The PDK used here is ASAP7 with modified .lib files: the timing, capacitance and power values were changed, while the .lef, .gds and wire RC files are unchanged. All results below are for the modified .lib, and differ from what the original PDK gives.

### config.mk
export PLATFORM = asap7
export DESIGN_NAME = if_fetch_unit
export DESIGN_NICKNAME = d
export VERILOG_FILES = /design/src/rtl/if_fetch_unit.sv
export SDC_FILE = /design/constraint.sdc
export NUM_CORES = 1
export LEC_CHECK = 0
export BC_NLDM_LIB_FILES = /design/modified/asap7sc7p5t_AO_RVT_FF_nldm_211120.lib /design/modified/asap7sc7p5t_INVBUF_RVT_FF_nldm_220122.lib /design/modified/asap7sc7p5t_OA_RVT_FF_nldm_211120.lib /design/modified/asap7sc7p5t_SIMPLE_RVT_FF_nldm_211120.lib /design/modified/asap7sc7p5t_SEQ_RVT_FF_nldm_220123.lib
export BUFFER_PORTS_ARGS = -buffer_cell BUFx2_ASAP7_75t_R
export CORE_MARGIN = 1
export CORE_UTILIZATION = 50
export CORNER = BC
export DETAILED_ROUTE_END_ITERATION = 10
export GPL_ROUTABILITY_DRIVEN = 0
export PLACE_DENSITY = 0.68
export REMOVE_ABC_BUFFERS = 1
export SYNTH_ARGS = -nofsm -noshare
export SYNTH_HDL_FRONTEND = slang
export SYNTH_SLANG_ARGS = --single-unit
export TNS_END_PERCENT = 100
### constraint.sdc
# times in ps, capacitances in fF
create_clock -name clk -period 395 [get_ports clk]
set_clock_uncertainty 20 [all_clocks]
set_input_delay 79 -clock clk [delete_from_list [all_inputs] [get_ports clk]]
set_output_delay 79 -clock clk [all_outputs]
set_load 0.5 [all_outputs]
### src/rtl/if_fetch_unit.sv
// ---------------------------------------------------------------------------
// if_fetch_unit -- instruction fetch (IF) stage
//
// Owns the fetch PC and issues word-aligned reads to instruction memory. It
// buffers returned instructions, each with its PC, in a DEPTH-entry FIFO and
// hands them to the decode (ID) stage under a valid/ready handshake. A
// redirect from EX (taken branch / jal / jalr) flushes the FIFO and restarts
// fetch at the new PC. If a memory request is in flight when the redirect
// arrives, that request is completed and its data is thrown away.
//
// Parameters
//   DEPTH     FIFO entries (power of two, >= 2)
//   RESET_PC  fetch PC after reset
//
// Ports
//   clk          in   clock, rising edge
//   rst          in   synchronous active-high reset
//   inst_read    out  I-mem read request, held until inst_resp
//   inst_addr    out  I-mem word address, stable while inst_read
//   inst_resp    in   I-mem response pulse, completes the request
//   inst_rdata   in   instruction word, valid with inst_resp
//   redirect     in   EX redirect pulse (flush + refetch)
//   redirect_pc  in   new fetch PC, bits [1:0] ignored
//   id_valid     out  id_instr / id_pc valid
//   id_ready     in   ID accepts this cycle
//   id_instr     out  instruction to decode
//   id_pc        out  PC of id_instr
//
// Optional feature macro: FETCH_BYPASS_EN
//   When defined, a response that arrives while the FIFO is empty is shown
//   on id_* in the same cycle. If ID takes it in that cycle, it is not
//   written into the FIFO. When the macro is undefined, id_* come only from
//   the FIFO head, so there is no combinational path from inst_* to id_*.
// ---------------------------------------------------------------------------
module if_fetch_unit #(
  parameter int          DEPTH    = 4,
  parameter logic [31:0] RESET_PC = 32'h0000_0060
) (
  input  logic        clk,
  input  logic        rst,
  output logic        inst_read,
  output logic [31:0] inst_addr,
  input  logic        inst_resp,
  input  logic [31:0] inst_rdata,
  input  logic        redirect,
  input  logic [31:0] redirect_pc,
  output logic        id_valid,
  input  logic        id_ready,
  output logic [31:0] id_instr,
  output logic [31:0] id_pc
);

  localparam int             PW      = $clog2(DEPTH);
  localparam int             CW      = PW + 1;
  localparam logic [CW-1:0]  DEPTH_C = CW'(DEPTH);
  localparam logic [PW-1:0]  PTR_ONE = PW'(1);
  localparam logic [CW-1:0]  CNT_ONE = CW'(1);

  typedef enum logic [1:0] {
    S_IDLE    = 2'd0,
    S_WAIT    = 2'd1,
    S_DISCARD = 2'd2
  } state_t;

  state_t        state;
  logic [31:0]   fetch_pc;
  logic [PW-1:0] head;
  logic [PW-1:0] tail;
  logic [CW-1:0] count;
  logic [31:0]   fifo_instr [DEPTH];
  logic [31:0]   fifo_pc    [DEPTH];

  logic [31:0]   target_pc;
  logic          resp_ok;
  logic          fifo_nonempty;
  logic          bypass_take;
  logic          push;
  logic          pop;
  logic [CW-1:0] count_nxt;
  logic          room;
  logic          unused_bits;

  // The low two bits of redirect_pc are dropped to keep fetch word aligned.
  assign target_pc   = {redirect_pc[31:2], 2'b00};
  assign unused_bits = ^redirect_pc[1:0];

  // A response is accepted only in WAIT and only when no redirect kills it.
  assign resp_ok       = (state == S_WAIT) && inst_resp && !redirect;
  assign fifo_nonempty = (count != {CW{1'b0}});

  // ID-side view: FIFO head, optionally overridden by the same-cycle bypass.
  always_comb begin
    id_valid    = fifo_nonempty && !redirect;
    id_instr    = fifo_instr[head];
    id_pc       = fifo_pc[head];
    bypass_take = 1'b0;
`ifdef FETCH_BYPASS_EN
    if (resp_ok && !fifo_nonempty) begin
      id_valid    = 1'b1;
      id_instr    = inst_rdata;
      id_pc       = fetch_pc;
      bypass_take = id_ready;
    end else begin
      bypass_take = 1'b0;
    end
`endif
  end

  // FIFO occupancy bookkeeping. A pop comes only from a real FIFO entry;
  // a bypassed instruction never enters the FIFO.
  always_comb begin
    pop       = fifo_nonempty && !redirect && id_ready;
    push      = resp_ok && !bypass_take;
    count_nxt = count;
    if (push && !pop) begin
      count_nxt = count + CNT_ONE;
    end else if (pop && !push) begin
      count_nxt = count - CNT_ONE;
    end else begin
      count_nxt = count;
    end
    room = (count_nxt < DEPTH_C);
  end

  // FIFO storage, pointers and the fetch FSM with its registered outputs.
  // inst_addr also holds the address of the request in flight, so DISCARD
  // keeps presenting the old address after fetch_pc has been redirected.
  always_ff @(posedge clk) begin
    if (rst) begin
      state     <= S_IDLE;
      fetch_pc  <= RESET_PC;
      head      <= {PW{1'b0}};
      tail      <= {PW{1'b0}};
      count     <= {CW{1'b0}};
      inst_read <= 1'b0;
      inst_addr <= RESET_PC;
      for (int i = 0; i < DEPTH; i++) begin
        fifo_instr[i] <= 32'h0000_0000;
        fifo_pc[i]    <= 32'h0000_0000;
      end
    end else begin
      if (redirect) begin
        head  <= {PW{1'b0}};
        tail  <= {PW{1'b0}};
        count <= {CW{1'b0}};
      end else begin
        if (push) begin
          fifo_instr[tail] <= inst_rdata;
          fifo_pc[tail]    <= fetch_pc;
          tail             <= tail + PTR_ONE;
        end
        if (pop) begin
          head <= head + PTR_ONE;
        end
        count <= count_nxt;
      end

      case (state)
        S_IDLE: begin
          if (redirect) begin
            fetch_pc  <= target_pc;
            inst_addr <= target_pc;
          end else if (room) begin
            state     <= S_WAIT;
            inst_read <= 1'b1;
            inst_addr <= fetch_pc;
          end
        end
        S_WAIT: begin
          if (redirect) begin
            fetch_pc <= target_pc;
            if (inst_resp) begin
              state     <= S_IDLE;
              inst_read <= 1'b0;
              inst_addr <= target_pc;
            end else begin
              // Request still outstanding: finish it and drop the data.
              state <= S_DISCARD;
            end
          end else if (inst_resp) begin
            fetch_pc  <= fetch_pc + 32'd4;
            inst_addr <= fetch_pc + 32'd4;
            if (room) begin
              state <= S_WAIT;
            end else begin
              state     <= S_IDLE;
              inst_read <= 1'b0;
            end
          end
        end
        S_DISCARD: begin
          if (redirect) begin
            fetch_pc <= target_pc;
          end
          if (inst_resp) begin
            state     <= S_IDLE;
            inst_read <= 1'b0;
            inst_addr <= redirect ? target_pc : fetch_pc;
          end
        end
        default: begin
          state     <= S_IDLE;
          inst_read <= 1'b0;
          inst_addr <= fetch_pc;
        end
      endcase
    end
  end

endmodule

### asap7_excerpts/config.mk
# From asap7/config.mk (excerpt)
# The design's config.mk overrides what is set with ?=.
export DONT_USE_CELLS          = *x1p*_ASAP7* *xp*_ASAP7*
export DONT_USE_CELLS          += SDF* ICG*
export PLACE_DENSITY ?= 0.60
export MIN_ROUTING_LAYER       ?= M2
export MIN_CLK_ROUTING_LAYER   ?= M4
export MAX_ROUTING_LAYER       ?= M7
### asap7_excerpts/tech.lef
# From asap7/lef/asap7_tech_1x_201209.lef (excerpt)
LAYER M2
  TYPE ROUTING ;
  DIRECTION HORIZONTAL ;
  WIDTH 0.018 ;
  PITCH 0.045 0.036 ;
END M2
LAYER M3
  TYPE ROUTING ;
  DIRECTION VERTICAL ;
  PITCH 0.036 ;
  WIDTH 0.018 ;
END M3
LAYER M4
  TYPE ROUTING ;
  DIRECTION HORIZONTAL ;
  PITCH 0.048 ;
  WIDTH 0.024 ;
END M4
LAYER M5
  TYPE ROUTING ;
  DIRECTION VERTICAL ;
  PITCH 0.048 ;
  WIDTH 0.024 ;
END M5
LAYER M6
  TYPE ROUTING ;
  DIRECTION HORIZONTAL ;
  PITCH 0.064 ;
  WIDTH 0.032 ;
END M6
LAYER M7
  TYPE ROUTING ;
  DIRECTION VERTICAL ;
  PITCH 0.064 ;
  WIDTH 0.032 ;
  TYPE ROUTING ;
  DIRECTION VERTICAL ;
END M7
# From asap7/lef/asap7sc7p5t_28_R_1x_220121a.lef (excerpt)
SITE asap7sc7p5t
  CLASS CORE ;
  SIZE 0.054 BY 0.270 ;
END asap7sc7p5t
### asap7_excerpts/setRC.tcl
# From asap7/setRC.tcl (excerpt)
# kohm/um and fF/um, for estimates until the routed wires are extracted.
set_layer_rc -layer M2 -resistance 4.62311E-02 -capacitance 1.84542E-01
set_layer_rc -layer M3 -resistance 3.63251E-02 -capacitance 1.53955E-01
set_layer_rc -layer M4 -resistance 2.03083E-02 -capacitance 1.89434E-01
set_layer_rc -layer M5 -resistance 1.93005E-02 -capacitance 1.71593E-01
set_layer_rc -layer M6 -resistance 1.18619E-02 -capacitance 1.76146E-01
set_layer_rc -layer M7 -resistance 1.25311E-02 -capacitance 1.47030E-01
set_wire_rc -signal -resistance 3.23151E-02 -capacitance 1.73323E-01
set_wire_rc -clock -resistance 5.13971E-02 -capacitance 1.44549E-01
### asap7_excerpts/modified/cells.lib
/* modified .lib: these are not the original PDK's values */
/* An excerpt, not the whole library; the values are the modified ones that the flow read. It holds,
   for a selection of cell families, the type with the most total area after synthesis of run 1.
   Some cells of the worst setup path after synthesis of run 1 are included. Delay tables are given
   for some arcs of that path, cut to the rows and columns near its slews and loads. Where several
   tables fit an arc's edges, the slowest sets its delay; tables that set no delay on this path are
   left out. The other tables are samples, cut to their first index points. Units and nominal
   conditions, the same in each file, are given once. Everything else is left out. */
/* /design/modified/asap7sc7p5t_AO_RVT_FF_nldm_211120.lib (modified) */
library (asap7sc7p5t_AO_RVT_FF_nldm_211120) {
  delay_model : table_lookup;
  capacitive_load_unit (1,ff);
  leakage_power_unit : "1pW";
  time_unit : "1ps";
  voltage_unit : "1V";
  input_threshold_pct_fall : 50;
  input_threshold_pct_rise : 50;
  nom_voltage : 0.77;
  output_threshold_pct_fall : 50;
  output_threshold_pct_rise : 50;
  slew_lower_threshold_pct_fall : 10;
  slew_lower_threshold_pct_rise : 10;
  slew_upper_threshold_pct_fall : 90;
  slew_upper_threshold_pct_rise : 90;
  lu_table_template (delay_template_7x7_x1) {
    variable_1 : input_net_transition;
    variable_2 : total_output_net_capacitance;
  }
  power_lut_template (power_template_7x7_x1) {
    variable_1 : input_transition_time;
    variable_2 : total_output_net_capacitance;
  }
  cell (AO21x1_ASAP7_75t_R) {
    area : 0.08748;
    leakage_power () {
      value : 63.9718;
    }
    pin (Y) {
      direction : output;
      function : "(A1 * A2) + (B)";
      internal_power () {
        related_pin : "B";
        when : "(!A1 * !A2)";
        rise_power (power_template_7x7_x1) {
          index_1 ("5, 10, 20");
          index_2 ("0.72, 1.44");
          values ( \
            "0.112107, 0.117381", \
            "0.106724, 0.111064", \
            "0.103572, 0.107506" \
          );
        }
      }
    }
    pin (A1) {
      direction : input;
      capacitance : 0.861811;
      rise_capacitance : 0.861811;
      fall_capacitance : 0.85012;
    }
    pin (A2) {
      direction : input;
      capacitance : 0.8815;
      rise_capacitance : 0.8815;
      fall_capacitance : 0.881261;
    }
    pin (B) {
      direction : input;
      capacitance : 0.881904;
      rise_capacitance : 0.871277;
      fall_capacitance : 0.881904;
    }
  }
  cell (AO32x1_ASAP7_75t_R) {
    area : 0.11664;
    pin (Y) {
      direction : output;
      function : "(A1 * A2 * A3) + (B1 * B2)";
      timing () {
        related_pin : "A2";
        timing_sense : positive_unate;
        timing_type : combinational;
        when : "(A1 * A3 * B1 * !B2)";
        cell_fall (delay_template_7x7_x1) {
          index_1 ("5, 10, 20, 40");
          index_2 ("1.44, 2.88");
          values ( \
            "28.3519, 33.4558", \
            "29.7987, 34.9106", \
            "32.6608, 37.7368", \
            "37.6731, 42.8589" \
          );
        }
      }
    }
    pin (A1) {
      direction : input;
      capacitance : 0.772747;
      rise_capacitance : 0.765936;
      fall_capacitance : 0.772747;
    }
    pin (A2) {
      direction : input;
      capacitance : 0.652934;
      rise_capacitance : 0.652934;
      fall_capacitance : 0.648279;
    }
    pin (A3) {
      direction : input;
      capacitance : 0.719253;
      rise_capacitance : 0.719253;
      fall_capacitance : 0.714226;
    }
    pin (B1) {
      direction : input;
      capacitance : 0.675414;
      rise_capacitance : 0.674371;
      fall_capacitance : 0.675414;
    }
    pin (B2) {
      direction : input;
      capacitance : 0.615894;
      rise_capacitance : 0.615894;
      fall_capacitance : 0.608757;
    }
  }
}
/* /design/modified/asap7sc7p5t_INVBUF_RVT_FF_nldm_220122.lib (modified) */
library (asap7sc7p5t_INVBUF_RVT_FF_nldm_211120) {
  lu_table_template (delay_template_7x7_x1) {
    variable_1 : input_net_transition;
    variable_2 : total_output_net_capacitance;
  }
  power_lut_template (power_template_7x7_x1) {
    variable_1 : input_transition_time;
    variable_2 : total_output_net_capacitance;
  }
  cell (BUFx2_ASAP7_75t_R) {
    area : 0.0729;
    leakage_power () {
      value : 131.338;
    }
    pin (Y) {
      direction : output;
      function : "A";
      timing () {
        related_pin : "A";
        timing_sense : positive_unate;
        timing_type : combinational;
        cell_fall (delay_template_7x7_x1) {
          index_1 ("10, 20, 40");
          index_2 ("5.76, 11.52, 23.04");
          values ( \
            "20.6107, 27.4118, 40.6159", \
            "23.6849, 30.4447, 43.6416", \
            "28.5978, 35.4463, 48.66" \
          );
        }
      }
      internal_power () {
        related_pin : "A";
        rise_power (power_template_7x7_x1) {
          index_1 ("5, 10, 20");
          index_2 ("1.44, 2.88");
          values ( \
            "0.245585, 0.256792", \
            "0.238234, 0.247992", \
            "0.231992, 0.23881" \
          );
        }
      }
    }
    pin (A) {
      direction : input;
      capacitance : 0.721303;
      rise_capacitance : 0.721303;
      fall_capacitance : 0.720883;
    }
  }
  cell (INVx1_ASAP7_75t_R) {
    area : 0.04374;
    leakage_power () {
      value : 46.6412;
    }
    pin (Y) {
      direction : output;
      function : "!A";
      timing () {
        related_pin : "A";
        timing_sense : negative_unate;
        timing_type : combinational;
        cell_rise (delay_template_7x7_x1) {
          index_1 ("5, 10, 20");
          index_2 ("0.72, 1.44, 2.88");
          values ( \
            "5.61139, 7.74504, 11.9231", \
            "7.20825, 9.56193, 13.7211", \
            "9.46811, 12.5945, 17.521" \
          );
        }
      }
    }
    pin (A) {
      direction : input;
      capacitance : 0.970877;
      rise_capacitance : 0.970823;
      fall_capacitance : 0.970877;
    }
  }
}
/* /design/modified/asap7sc7p5t_OA_RVT_FF_nldm_211120.lib (modified) */
library (asap7sc7p5t_OA_RVT_FF_nldm_211120) {
  lu_table_template (delay_template_7x7_x1) {
    variable_1 : input_net_transition;
    variable_2 : total_output_net_capacitance;
  }
  cell (OA211x2_ASAP7_75t_R) {
    area : 0.11664;
    pin (Y) {
      direction : output;
      function : "(A1 * B * C) + (A2 * B * C)";
      timing () {
        related_pin : "B";
        timing_sense : positive_unate;
        timing_type : combinational;
        when : "(A1 * A2 * C)";
        cell_fall (delay_template_7x7_x1) {
          index_1 ("5, 10, 20");
          index_2 ("1.44, 2.88");
          values ( \
            "29.6622, 33.0018", \
            "31.4992, 34.8349", \
            "35.1274, 38.4678" \
          );
        }
      }
    }
    pin (A1) {
      direction : input;
      capacitance : 0.611518;
      rise_capacitance : 0.606402;
      fall_capacitance : 0.611518;
    }
    pin (A2) {
      direction : input;
      capacitance : 0.644573;
      rise_capacitance : 0.644176;
      fall_capacitance : 0.644573;
    }
    pin (B) {
      direction : input;
      capacitance : 0.493829;
      rise_capacitance : 0.493829;
      fall_capacitance : 0.486229;
    }
    pin (C) {
      direction : input;
      capacitance : 0.505405;
      rise_capacitance : 0.505405;
      fall_capacitance : 0.49623;
    }
  }
  cell (OAI21x1_ASAP7_75t_R) {
    area : 0.11664;
    leakage_power () {
      value : 89.7431;
    }
    pin (Y) {
      direction : output;
      function : "(!A1 * !A2) + (!B)";
    }
    pin (A1) {
      direction : input;
      capacitance : 1.40031;
      rise_capacitance : 1.40031;
      fall_capacitance : 1.38416;
    }
    pin (A2) {
      direction : input;
      capacitance : 1.21918;
      rise_capacitance : 1.2177;
      fall_capacitance : 1.21918;
    }
    pin (B) {
      direction : input;
      capacitance : 1.55815;
      rise_capacitance : 1.55745;
      fall_capacitance : 1.55815;
    }
  }
}
/* /design/modified/asap7sc7p5t_SIMPLE_RVT_FF_nldm_211120.lib (modified) */
library (asap7sc7p5t_SIMPLE_RVT_FF_nldm_250407) {
  lu_table_template (delay_template_7x7) {
    variable_1 : input_net_transition;
    variable_2 : total_output_net_capacitance;
  }
  cell (AND2x2_ASAP7_75t_R) {
    area : 0.08748;
    cell_leakage_power : 123.376;
    leakage_power () {
      value : 123.376;
    }
    pin (Y) {
      direction : output;
      function : "(A * B)";
      timing () {
        related_pin : "A";
        timing_sense : positive_unate;
        timing_type : combinational;
        cell_rise (delay_template_7x7) {
          index_1 ("5, 10, 20");
          index_2 ("1.44, 2.88");
          values ( \
            "11.1414, 13.0492", \
            "11.8851, 13.791", \
            "13.2123, 15.1283" \
          );
        }
      }
    }
    pin (A) {
      direction : input;
      capacitance : 0.757806;
      rise_capacitance : 0.757806;
      fall_capacitance : 0.742676;
    }
    pin (B) {
      direction : input;
      capacitance : 0.773195;
      rise_capacitance : 0.772026;
      fall_capacitance : 0.773195;
    }
  }
  cell (NAND2x1_ASAP7_75t_R) {
    area : 0.08748;
    cell_leakage_power : 101.502;
    leakage_power () {
      value : 101.502;
    }
    pin (Y) {
      direction : output;
      function : "(!A) + (!B)";
    }
    pin (A) {
      direction : input;
      capacitance : 1.53215;
      rise_capacitance : 1.53215;
      fall_capacitance : 1.48434;
    }
    pin (B) {
      direction : input;
      capacitance : 1.53438;
      rise_capacitance : 1.53209;
      fall_capacitance : 1.53438;
    }
  }
  cell (NAND2x2_ASAP7_75t_R) {
    area : 0.1458;
    pin (Y) {
      direction : output;
      function : "(!A) + (!B)";
      timing () {
        related_pin : "A";
        timing_sense : negative_unate;
        timing_type : combinational;
        cell_fall (delay_template_7x7) {
          index_1 ("40, 80, 160");
          index_2 ("2.88, 5.76, 11.52, 23.04");
          values ( \
            "16.6473, 22.6871, 32.9384, 51.0385", \
            "19.377, 27.3774, 39.9806, 60.8054", \
            "20.859, 31.7885, 48.6536, 74.6711" \
          );
        }
      }
    }
    pin (A) {
      direction : input;
      capacitance : 2.98071;
      rise_capacitance : 2.98071;
      fall_capacitance : 2.89139;
    }
    pin (B) {
      direction : input;
      capacitance : 3.1549;
      rise_capacitance : 3.14949;
      fall_capacitance : 3.1549;
    }
  }
  cell (NOR2x1_ASAP7_75t_R) {
    area : 0.08748;
    cell_leakage_power : 61.011;
    leakage_power () {
      value : 61.011;
    }
    pin (Y) {
      direction : output;
      function : "(!A * !B)";
      timing () {
        related_pin : "B";
        timing_sense : negative_unate;
        timing_type : combinational;
        cell_rise (delay_template_7x7) {
          index_1 ("5, 10");
          index_2 ("5.76, 11.52, 23.04");
          values ( \
            "18.1913, 32.1911, 60.1423", \
            "19.667, 33.6924, 61.6611" \
          );
        }
      }
    }
    pin (A) {
      direction : input;
      capacitance : 1.50343;
      rise_capacitance : 1.4528;
      fall_capacitance : 1.50343;
    }
    pin (B) {
      direction : input;
      capacitance : 1.52378;
      rise_capacitance : 1.52378;
      fall_capacitance : 1.52108;
    }
  }
  cell (OR3x1_ASAP7_75t_R) {
    area : 0.08748;
    cell_leakage_power : 57.5173;
    leakage_power () {
      value : 57.5173;
    }
    pin (Y) {
      direction : output;
      function : "(A) + (B) + (C)";
    }
    pin (A) {
      direction : input;
      capacitance : 0.653695;
      rise_capacitance : 0.653695;
      fall_capacitance : 0.652467;
    }
    pin (B) {
      direction : input;
      capacitance : 0.613187;
      rise_capacitance : 0.60146;
      fall_capacitance : 0.613187;
    }
    pin (C) {
      direction : input;
      capacitance : 0.646268;
      rise_capacitance : 0.633163;
      fall_capacitance : 0.646268;
    }
  }
  cell (OR4x1_ASAP7_75t_R) {
    area : 0.10206;
    pin (Y) {
      direction : output;
      function : "(A) + (B) + (C) + (D)";
      timing () {
        related_pin : "C";
        timing_sense : positive_unate;
        timing_type : combinational;
        cell_fall (delay_template_7x7) {
          index_1 ("10, 20, 40, 80, 160");
          index_2 ("0.72, 1.44");
          values ( \
            "29.531, 32.8018", \
            "31.5454, 34.8121", \
            "34.9371, 38.3273", \
            "40.2329, 43.7111", \
            "49.5537, 53.2458" \
          );
        }
      }
    }
    pin (A) {
      direction : input;
      capacitance : 0.65693;
      rise_capacitance : 0.65693;
      fall_capacitance : 0.65538;
    }
    pin (B) {
      direction : input;
      capacitance : 0.613645;
      rise_capacitance : 0.602144;
      fall_capacitance : 0.613645;
    }
    pin (C) {
      direction : input;
      capacitance : 0.612334;
      rise_capacitance : 0.599666;
      fall_capacitance : 0.612334;
    }
    pin (D) {
      direction : input;
      capacitance : 0.630443;
      rise_capacitance : 0.61667;
      fall_capacitance : 0.630443;
    }
  }
  cell (XNOR2x2_ASAP7_75t_R) {
    area : 0.16038;
    cell_leakage_power : 248.528;
    leakage_power () {
      value : 248.528;
    }
    pin (Y) {
      direction : output;
      function : "(A * B) + (!A * !B)";
      timing () {
        related_pin : "A";
        timing_sense : non_unate;
        timing_type : combinational;
        cell_rise (delay_template_7x7) {
          index_1 ("5, 10");
          index_2 ("1.44, 2.88, 5.76");
          values ( \
            "30.6882, 34.044, 40.0688", \
            "32.3982, 35.762, 41.7807" \
          );
        }
      }
    }
    pin (A) {
      direction : input;
      capacitance : 1.23375;
      rise_capacitance : 1.22645;
      fall_capacitance : 1.23375;
    }
    pin (B) {
      direction : input;
      capacitance : 1.15635;
      rise_capacitance : 1.15635;
      fall_capacitance : 1.04677;
    }
  }
}
/* /design/modified/asap7sc7p5t_SEQ_RVT_FF_nldm_220123.lib (modified) */
library (asap7sc7p5t_SEQ_RVT_FF_nldm_220123) {
  lu_table_template (delay_template_7x7) {
    variable_1 : input_net_transition;
    variable_2 : total_output_net_capacitance;
  }
  power_lut_template (passive_power_template_7x1) {
    variable_1 : input_transition_time;
  }
  cell (DFFHQNx1_ASAP7_75t_R) {
    area : 0.2916;
    leakage_power () {
      value : 129.6;
    }
    pin (QN) {
      direction : output;
      function : "IQN";
      timing () {
        related_pin : "CLK";
        timing_sense : non_unate;
        timing_type : rising_edge;
        cell_rise (delay_template_7x7) {
          index_1 ("5, 10, 20");
          index_2 ("0.72, 1.44, 2.88");
          values ( \
            "42.8687, 47.0995, 54.0168", \
            "44.8663, 49.0465, 55.9717", \
            "48.1225, 52.3558, 59.2718" \
          );
        }
      }
    }
    pin (CLK) {
      direction : input;
      capacitance : 0.668173;
      rise_capacitance : 0.662335;
      fall_capacitance : 0.668173;
      internal_power () {
        when : "(!D * !QN)";
        fall_power (passive_power_template_7x1) {
          index_1 ("5, 10");
          values ( \
            "0.751836, 0.745767" \
          );
        }
      }
    }
    pin (D) {
      direction : input;
      capacitance : 0.795328;
      rise_capacitance : 0.795328;
      fall_capacitance : 0.792648;
    }
    ff (IQN,IQNN) {
      clocked_on : "CLK";
      next_state : "!D";
    }
  }
}
The following results are with the modified .lib, not the original.
Cells and area after synthesis of run 1, for the excerpt's cell types
{ "synth_cell_usage": {"columns": ["cell", "n", "total_area_um2"], "rows": [
  ["DFFHQNx1", 332, 96.811],
  ["AO21x1", 207, 18.108],
  ["BUFx2", 193, 14.070],
  ["OAI21x1", 111, 12.947],
  ["OA211x2", 104, 12.131],
  ["INVx1", 232, 10.148],
  ["NAND2x1", 104, 9.098],
  ["NOR2x1", 104, 9.098],
  ["OR3x1", 96, 8.398],
  ["AO32x1", 63, 7.348],
  ["AND2x2", 42, 3.674],
  ["OR4x1", 25, 2.552],
  ["XNOR2x2", 9, 1.443],
  ["NAND2x2", 1, 0.146],
  ["types not in the excerpt (26)", 316, 39.585],
  ["total", 1939, 245.556]
]} }

Slew, load and delay along the worst setup path after synthesis of run 1
No wires, ideal clock.
{ "synth_path_start": {"path_type": "input to register", "port_arrival_ps": 79.0} }
{ "synth_arcs": {"columns": ["cell", "pins", "edge_in_out", "input_transition_ps", "load_fF", "arc_delay_ps", "out_arrival_ps"], "rows": [
  ["NOR2x1", "B->Y", "fall->rise", 0.0, 7.96, 22.1, 101.1],
  ["NAND2x2", "A->Y", "rise->fall", 46.6, 8.60, 28.7, 129.8],
  ["OR4x1", "C->Y", "fall->fall", 40.0, 1.42, 38.2, 168.0],
  ["AO32x1", "A2->Y", "fall->fall", 16.1, 1.44, 31.6, 199.6],
  ["BUFx2", "A->Y", "fall->fall", 15.2, 11.10, 28.5, 228.1],
  ["OR4x1", "C->Y", "fall->fall", 29.6, 0.49, 32.1, 260.1],
  ["OA211x2", "B->Y", "fall->fall", 10.2, 0.79, 30.1, 290.2]
]} }
{ "synth_capture": {"arrival_time_ps": 290.2, "t_required_ps": 360.8, "slack_ps": 70.6} }

The following results are with the modified .lib, not the original.
==> flow_summary.ini, run 1 <==
[flow_run]
cap_violations = 0

[synth]
syn-instance-count = 1939
ys_seq_area_share_pct = 39.4
synth_cell_type_count = 40
synth.avg_cell_area_um2 = 0.127
synth-seq-cells = 332
synth_area_um2 = 246
yosysWarnings = 1

[sta]
slew_headroom_pct = 19.6
hold_viol = 0
finalSetupViolations = 29
tightestPinTransition_ps = 257
maxSlewViolCount = 0
rsz0062_at_grt = yes
whs_ps = 4.20
setup_tns_ps = -479
fmax_ghz = 2.38
finalCritPeriodShare_pct = 106
period_needed_ps = 421
final.setup.worst_slack_ps = -25.6

[clock_tree]
cts_buffer_depth = 3
clk_pin_slew_ps = 18
root_buffer = BUFx8
cts_tree = done
cts-hold-fix-buffers = 0
clkSinkCount = 332
htreeDepth = 1
clk_latency_ps = 74
numCtsBuffers = 17

[power]
p_per_area_nw_per_um2 = 9880
p_sw_share_pct = 28.6
combPwrFrac_pct = 11.9
clock_power_share_pct = 36.6
pwr-share-seq_pct = 51.4
vdd_drop_max_uv = 7490
p_int_mw = 1.89
p_sw_uw = 758
p_leak_nw = 192

[final_layout]
antenna_cells = 0
mostFrequentLayoutCells = DFFHQNx1, INVx1, AO21x1, BUFx2, OAI21x1
fin_nets = 2112
areaGrowthSynthToFinish_pct = 9.36
drive_above_1_share_pct = 29.9
mostFrequentLayoutCell = DFFHQNx1

[min_path]
hold_start = inst_rdata[1]
min_to = fifo_instr[2][1]$_SDFFCE_PN0P_
min_delay_path_depth = 2
hold_class = input port to flip-flop

[setup_path]
cp.required_ps = 296
r2r-end = fifo_pc[3][16]$_DFFE_PP_
r2r_slack_ps = 42
worstRegToRegCells = 7
end_kind = output pin
worstPathMaxFanout = 64
crit_arrival_ps = 322
worstSetupPathType = flip-flop to output pin
cp-start-kind = flip-flop
r2r_start = state[0]$_SDFFE_PP0P_

[placed_design]
dp_hpwl_mm = 3.94
dp_worst_setup_slack_ps = 29.3
port_buffers = 164

[die]
core-area_um2 = 483
die_y_um = 24.2
row_count = 81
die_area_um2 = 584
initial_core_util_pct = 50.8
ios = 167
die_x_um = 24.2

[route]
ant_nets = 0
dr.pass1.iters = 4
wirelength_mm = 6.08
drc_errors = 0
drt_iter0_drc = 448
num_vias = 18400
viasPerCell = 8.30
wl_per_cell_um = 2.74

[global_route]
grt-ovfl-total = 0
grt_pass1_wl_mm = 9.10
grt_pass1_vias = 16300
grt_max_degree = 65
grt.total_usage_pct = 12.1

[run_status]
violations = negative setup slack
status = finished with violations
==> per-layer routing <==
metal	global-route usage, %	wire length (um)	vias up
M3	25.5	3020	1157
M5	1.52	117	0
M2	29.0	2300	10200
M7	0	0	-
M1	-	-	6936
M4	2.55	640	129
M6	0	0	0
==> metrics by stage <==
| step | instance area (um^2) | total power, mW | util, % | cells |
|---|---|---|---|---|
| 6_report | 269 | 2.65 | 55.6 | 2216 |
| 5_1_grt | 269 | 2.71 | 55.6 | 2216 |
| 4_1_cts | 267 | 2.66 | 55.3 | 2210 |
| 3_5_place_dp | 257 | 1.73 | 53.3 | 2162 |
| 3_3_place_gp | 257 | 1.73 | 53.3 | 2162 |
| 2_1_floorplan | 230 | 1.60 | - | 1735 |
==> final cells by class <==
| cell class | count | area [um^2] |
|---|---|---|
| multi-input cells | 1171 | 124 |
| inverters | 232 | 10.2 |
| repair buffers | 289 | 26.8 |
| well taps | 162 | 4.72 |
| fillers | 2513 | 214 |
| flip-flops and latches | 332 | 96.9 |
| clock inverters | 5 | 0.671 |
| clock buffers | 25 | 5.64 |
==> critical path: stages (launching register included) <==
cell and delay [ps]:
DFFHQNx2 65, BUFx6f 31, AO21x1 60, BUFx2 16
==> power by group through the flow <==
stage | Sequential [mW] | Clock (mW) | Combinational (mW)
3_5_place_dp | 1.41 | 0 | 0.315
2_1_floorplan | 1.44 | 0 | 0.167
3_3_place_gp | 1.41 | 0 | 0.313
5_1_grt | 1.36 | 1.01 | 0.329
4_1_cts | 1.37 | 0.981 | 0.316
6_report | 1.36 | 0.972 | 0.317
==> what timing repair did <==
item / CTS / global route
resized for setup: 30 / 26
gates cloned: 7 / 4
endpoints found under the setup margin: 44 / 61
pin swaps: 0 / 1
setup buffers: 11 / 4
==> worst max-delay path by stage <==
stage	to
6_report	id_pc[16]
5_1_grt	id_pc[15]
4_1_cts	id_pc[2]
3_5_place_dp	inst_addr[8]$_SDFFE_PP0P_
3_3_place_gp	inst_addr[8]$_SDFFE_PP0P_
2_1_floorplan	id_instr[0]
==> cells in the mapped netlist (all sizes together) <==
cell type,number,area share [%]
AO211,1,0.095
NOR3,5,0.33
AND5,1,0.048
AND3,22,0.78
AND4,4,0.17
INV,232,4.1
AO31,1,0.095
XOR2,2,0.13
AO22,38,2.0
BUF,204,6.2
OA22,3,0.18
NOR2,104,3.7
OAI22,46,2.7
OA222,2,0.14
XNOR2,11,0.73
OA33,2,0.12
NAND3,1,0.065
AOI211,17,1.2
DFFHQN,332,39
AOI221,10,0.83
AND2,42,1.5
AO32,63,3.0
OA21,98,4.1
AOI21,7,0.33
OA31,3,0.27
AO21,207,7.4
AO221,11,0.65
OR3,96,3.4
AOI22,2,0.12
OR5,12,0.57
OAI21,111,5.3
OR2,15,0.53
OA211,104,4.9
OR4,25,1.0
NAND2,105,3.8
==> sequential cells by signal (all words and copies together), names as in the netlist, named ones only <==
signal / flops
head: 2
count: 3
fifo_pc: 128
inst_read: 1
state: 2
tail: 2
inst_addr: 32
fetch_pc: 32
fifo_instr: 128
==> kinds of logic after synthesis <==
family,after synthesis,share of synthesized area [%]
flip-flops,332,39.4
AO/OA/AOI/OAI,726,33.5
XOR/XNOR,13,0.861
AND/OR/NAND/NOR,432,15.9
buffers and inverters,436,10.3
Power figures use the tool's default switching activity.
==> run 2, diff against run 1 <==
CORE_ASPECT_RATIO = 2   (was not set)
RECOVER_POWER = 50   (was not set)
The following results are with the modified .lib, not the original.
==> flow_summary.ini, run 2 (synthesized netlist as in run 1, its figures left out) <==
[sta]
period_needed_ps = 395
fmax_ghz = 2.53
hold_viol = 0
finalCritPeriodShare_pct = 100
setup_tns_ps = -0.328
whs_ps = 4.04
slew_headroom_pct = 42.7
rsz0062_at_grt = yes
final.setup.worst_slack_ps = -0.328
tightestPinTransition_ps = 183
maxSlewViolCount = 0
finalSetupViolations = 1

[setup_path]
worstPathMaxFanout = 35
cp.required_ps = 296
end_kind = output pin
worstSetupPathType = flip-flop to output pin
r2r_start = state[0]$_SDFFE_PP0P_
crit_arrival_ps = 296
cp-start-kind = flip-flop

[route]
dr.pass1.iters = 4
wirelength_mm = 5.94
viasPerCell = 8.05
ant_nets = 0
drt_iter0_drc = 445
dr_wl_m4_um = 502
drc_errors = 0
num_vias = 18300
wl_m3_mm = 3.20
wl_per_cell_um = 2.62
wl_m2_mm = 2.10

[power]
clock_power_share_pct = 36.6
p_sw_uw = 757
p_per_area_nw_per_um2 = 9960
p_int_mw = 1.89
combPwrFrac_pct = 12.1
pwr-share-seq_pct = 51.4
vdd_drop_max_uv = 8510
p_sw_share_pct = 28.6
p_leak_nw = 176

[clock_tree]
clk_pin_slew_ps = 21
htreeDepth = 1
cts_tree = done
clk_latency_ps = 71
numCtsBuffers = 16
cts-hold-fix-buffers = 0
clkSinkCount = 332
cts_buffer_depth = 3
root_buffer = BUFx8

[final_layout]
regArea_um2 = 96.9
reg_top3 = fifo_instr x128, fifo_pc x128
antenna_cells = 0
areaGrowthSynthToFinish_pct = 8.28
multi_input_area_um2 = 123
mostFrequentLayoutCell = DFFHQNx1
nFillCells = 2618
fin_nets = 2097
drive_above_1_share_pct = 29.1
mostFrequentLayoutCells = DFFHQNx1, INVx1, AO21x1, BUFx2, OAI21x1

[die]
initial_core_util_pct = 50.7
row_count = 115
die_area_um2 = 589
die_y_um = 33.3
die_x_um = 17.7
ios = 167
core-area_um2 = 485

[global_route]
grt_pass1_wl_mm = 8.96
grt_pass1_vias = 16600
grt.total_usage_pct = 11.7
grt-ovfl-total = 0
grt_max_degree = 65

[run_status]
violations = negative setup slack
status = finished with violations

[placed_design]
port_buffers = 164
dp_hpwl_mm = 4.02

[flow_run]
cap_violations = 0

[min_path]
hold_start = inst_rdata[14]
hold_class = input port to flip-flop
-- run 2: per-layer routing --
layer / track usage, % / up-vias / part of all wire, %
M7: 0 / - / 0
M6: 0 / 0 / 0
M5: 2.13 / 0 / 2.2
M4: 1.89 / 98 / 8.4
M3: 27.0 / 1054 / 54
M2: 24.9 / 10200 / 35
M1: - / 6905 / -
-- run 2: power by group through the flow --
stage               sequential, mW  clock (mW)  combinational [mW]
global placement              1.41           0               0.315
finish                        1.36       0.968               0.319
floorplan                     1.44           0               0.167
CTS                           1.36       0.976               0.318
detailed placement            1.41           0               0.317
global route                  1.36        1.01               0.331
-- run 2: worst max-delay path, stage by stage (launching register included) --
cell and delay (ps):
DFFHQNx3 64, BUFx6f 21, BUFx10 28, NAND2x1 26, OA211x2 27, AO21x1 16, BUFx2 14
-- run 2: path summary, 6_finish.rpt --
kind / end / slack (ps) / cells past startpoint
max: id_instr[6] / -0.3 / 6
min: fifo_instr[1][14]$_SDFFCE_PN0P_ / 4 / 2
max reg2reg: inst_addr[27]$_SDFFE_PP0P_ / 4 / 6
min reg2reg: fifo_pc[3][20]$_DFFE_PP_ / 28 / 1
-- run 2: per-stage QoR --
step,total power [mW],instance area [um^2],instances,util (%),worst slack [ps]
6_report,2.65,266,2268,54.9,-0.328
5_1_grt,2.70,266,2268,54.9,-2.63
4_1_cts,2.66,266,2263,54.9,4.30
3_5_place_dp,1.73,259,2231,53.5,19.7
3_3_place_gp,1.73,259,2231,53.5,22.5
2_1_floorplan,1.60,230,1735,-,-916
-- run 2: cell type report --
type                    instances  share of cell area (%)
multi-input cells            1171                    46.4
flip-flops and latches        332                    36.4
repair buffers                274                    8.42
inverters                     232                    3.84
well taps                     230                    2.52
clock buffers                  22                    2.09
clock inverters                 6                   0.252
repair inverters                1                  0.0219
-- run 2: what timing repair did --
action | in CTS | in global routing
setup endpoints to repair | 64 | 31
cloned | 0 | 1
setup buffers | 4 | 4
gates resized for setup | 2 | 2
pin swaps | 0 | 4
==> run 3, diff against run 2 <==
clock period = 478 ps   (was 395 ps; I/O delays follow)
The following results are with the modified .lib, not the original.
==> flow_summary.ini, run 3 (synthesized netlist as in run 1, its figures left out) <==
[placed_design]
dp_worst_setup_slack_ps = 63.5
dp_hpwl_mm = 3.96
port_buffers = 164
dp.cells = 2195

[power]
p_per_area_nw_per_um2 = 8730
p_sw_uw = 634
p_sw_share_pct = 27.6
p_int_mw = 1.66
vdd_drop_max_uv = 6700
combPwrFrac_pct = 10.4
clock_power_share_pct = 40.1
p_leak_nw = 172
p_total_mw = 2.30
pwr-share-seq_pct = 49.5

[setup_path]
cp-start-kind = flip-flop
worstSetupPathType = flip-flop to flip-flop
worstPathMaxFanout = 14
cp.required_ps = 510
end_kind = flip-flop
crit_arrival_ps = 491

[clock_tree]
clk_latency_ps = 72
root_buffer = BUFx8
clkSinkCount = 332
cts_tree = done
cts_buffer_depth = 3
numCtsBuffers = 16
clk_pin_slew_ps = 24
htreeDepth = 1

[die]
row_count = 115
ios = 167
initial_core_util_pct = 50.7
die_y_um = 33.3
die_x_um = 17.7
die_area_um2 = 589
core-area_um2 = 485

[min_path]
hold_class = input port to flip-flop

[final_layout]
postLayoutCoreUtil_pct = 54.3
fin_nets = 2053
mostFrequentLayoutCell = DFFHQNx1
areaGrowthSynthToFinish_pct = 7.23
stdcell_count = 2224
antenna_cells = 0
reg_top3 = fifo_instr x128, fifo_pc x128
mostFrequentLayoutCells = DFFHQNx1, INVx1, AO21x1, BUFx2, OAI21x1
drive_above_1_share_pct = 27.5
nFillCells = 2482

[sta]
hold_viol = 0
finalSetupViolations = 0
slew_headroom_pct = 33.3
setup_tns_ps = 0
fmax_ghz = 2.17
period_needed_ps = 460
finalCritPeriodShare_pct = 96.2
maxSlewViolCount = 0
tightestPinTransition_ps = 213
final.setup.worst_slack_ps = 18.2
rsz0062_at_grt = no

[route]
wl_per_cell_um = 2.65
ant_nets = 0
viasPerCell = 8.10
drc_errors = 0
num_vias = 18000
drt_iter0_drc = 433
dr.pass1.iters = 4
wirelength_mm = 5.89

[global_route]
grt.total_usage_pct = 11.7
grt_max_degree = 77
grt-ovfl-total = 0
grt_pass1_wl_mm = 8.98
grt_pass1_vias = 16500

[run_status]
status = finished clean

[flow_run]
cap_violations = 0
==> run 3: cell count changes in the layout (fill, tap and decap cells not counted), sizes merged <==
| cell | before | now |
|---|---|---|
| INV | 238 | 236 |
| BUF | 296 | 255 |
| CKINVDC | 1 | 0 |
==> run 3: final cells by class <==
type | instances | area, um^2 | area share (%)
Clock inverter | 4 | 0.394 | 0.150
Inverter | 232 | 10.2 | 3.87
Sequential cell | 332 | 96.9 | 36.8
Tap cell | 230 | 6.71 | 2.55
Timing Repair Buffer | 231 | 18.7 | 7.09
Clock buffer | 24 | 7.07 | 2.69
Multi-Input combinational cell | 1171 | 123 | 46.9
==> run 3: power by group through the flow <==
stage | clock (mW) | combinational, mW | sequential, mW
floorplan | 0 | 0.138 | 1.19
global placement | 0 | 0.238 | 1.18
detailed placement | 0 | 0.240 | 1.18
CTS | 0.928 | 0.241 | 1.14
global route | 0.954 | 0.250 | 1.14
finish | 0.922 | 0.240 | 1.14
==> run 3: worst paths after layout <==
check	start	endpoint	slack (ps)	cells past startpoint
max	state[0]$_SDFFE_PP0P_	fifo_pc[1][25]$_SDFFCE_PN0P_	18	6
min	inst_rdata[11]	fifo_instr[0][11]$_SDFFCE_PN0P_	20	2
max reg2reg	state[0]$_SDFFE_PP0P_	fifo_pc[1][25]$_SDFFCE_PN0P_	18	6
min reg2reg	fifo_pc[3][15]$_DFFE_PP_	fifo_pc[3][15]$_DFFE_PP_	28	1
==> run 3: stage by stage <==
step           area, um^2  hold slack [ps]
2_1_floorplan         230             26.7
3_3_place_gp          256             27.4
3_5_place_dp          256             27.7
4_1_cts               264             16.7
5_1_grt               263             16.7
6_report              263             19.6
==> run 3: layer usage <==
metal  share of wire, %  GRT usage, %  wire (um)  vias to the layer above
M6                    0             0          0                        0
M5                  1.7          1.81        102                        0
M4                  8.9          1.97        527                      104
M3                   55          26.9       3210                     1107
M7                    0             0          0                        -
M1                    -             -          -                     6817
M2                   35          25.2       2050                     9990
==> run 3: what timing repair did <==
item	4_1_cts	5_1_grt
gates resized for setup	0	0
hold buffers	0	0
endpoints found under the hold margin	0	0
setup endpoints to repair	0	8
setup buffers	0	1
==> run 3: critical path, cell delays in order, from the launching register on <==
cell and delay, ps:
DFFHQNx1 112, NOR2x1 31, NAND2x1 67, NOR2x1 68
AO21x2 70, BUFx3 39, OAI22x1 18
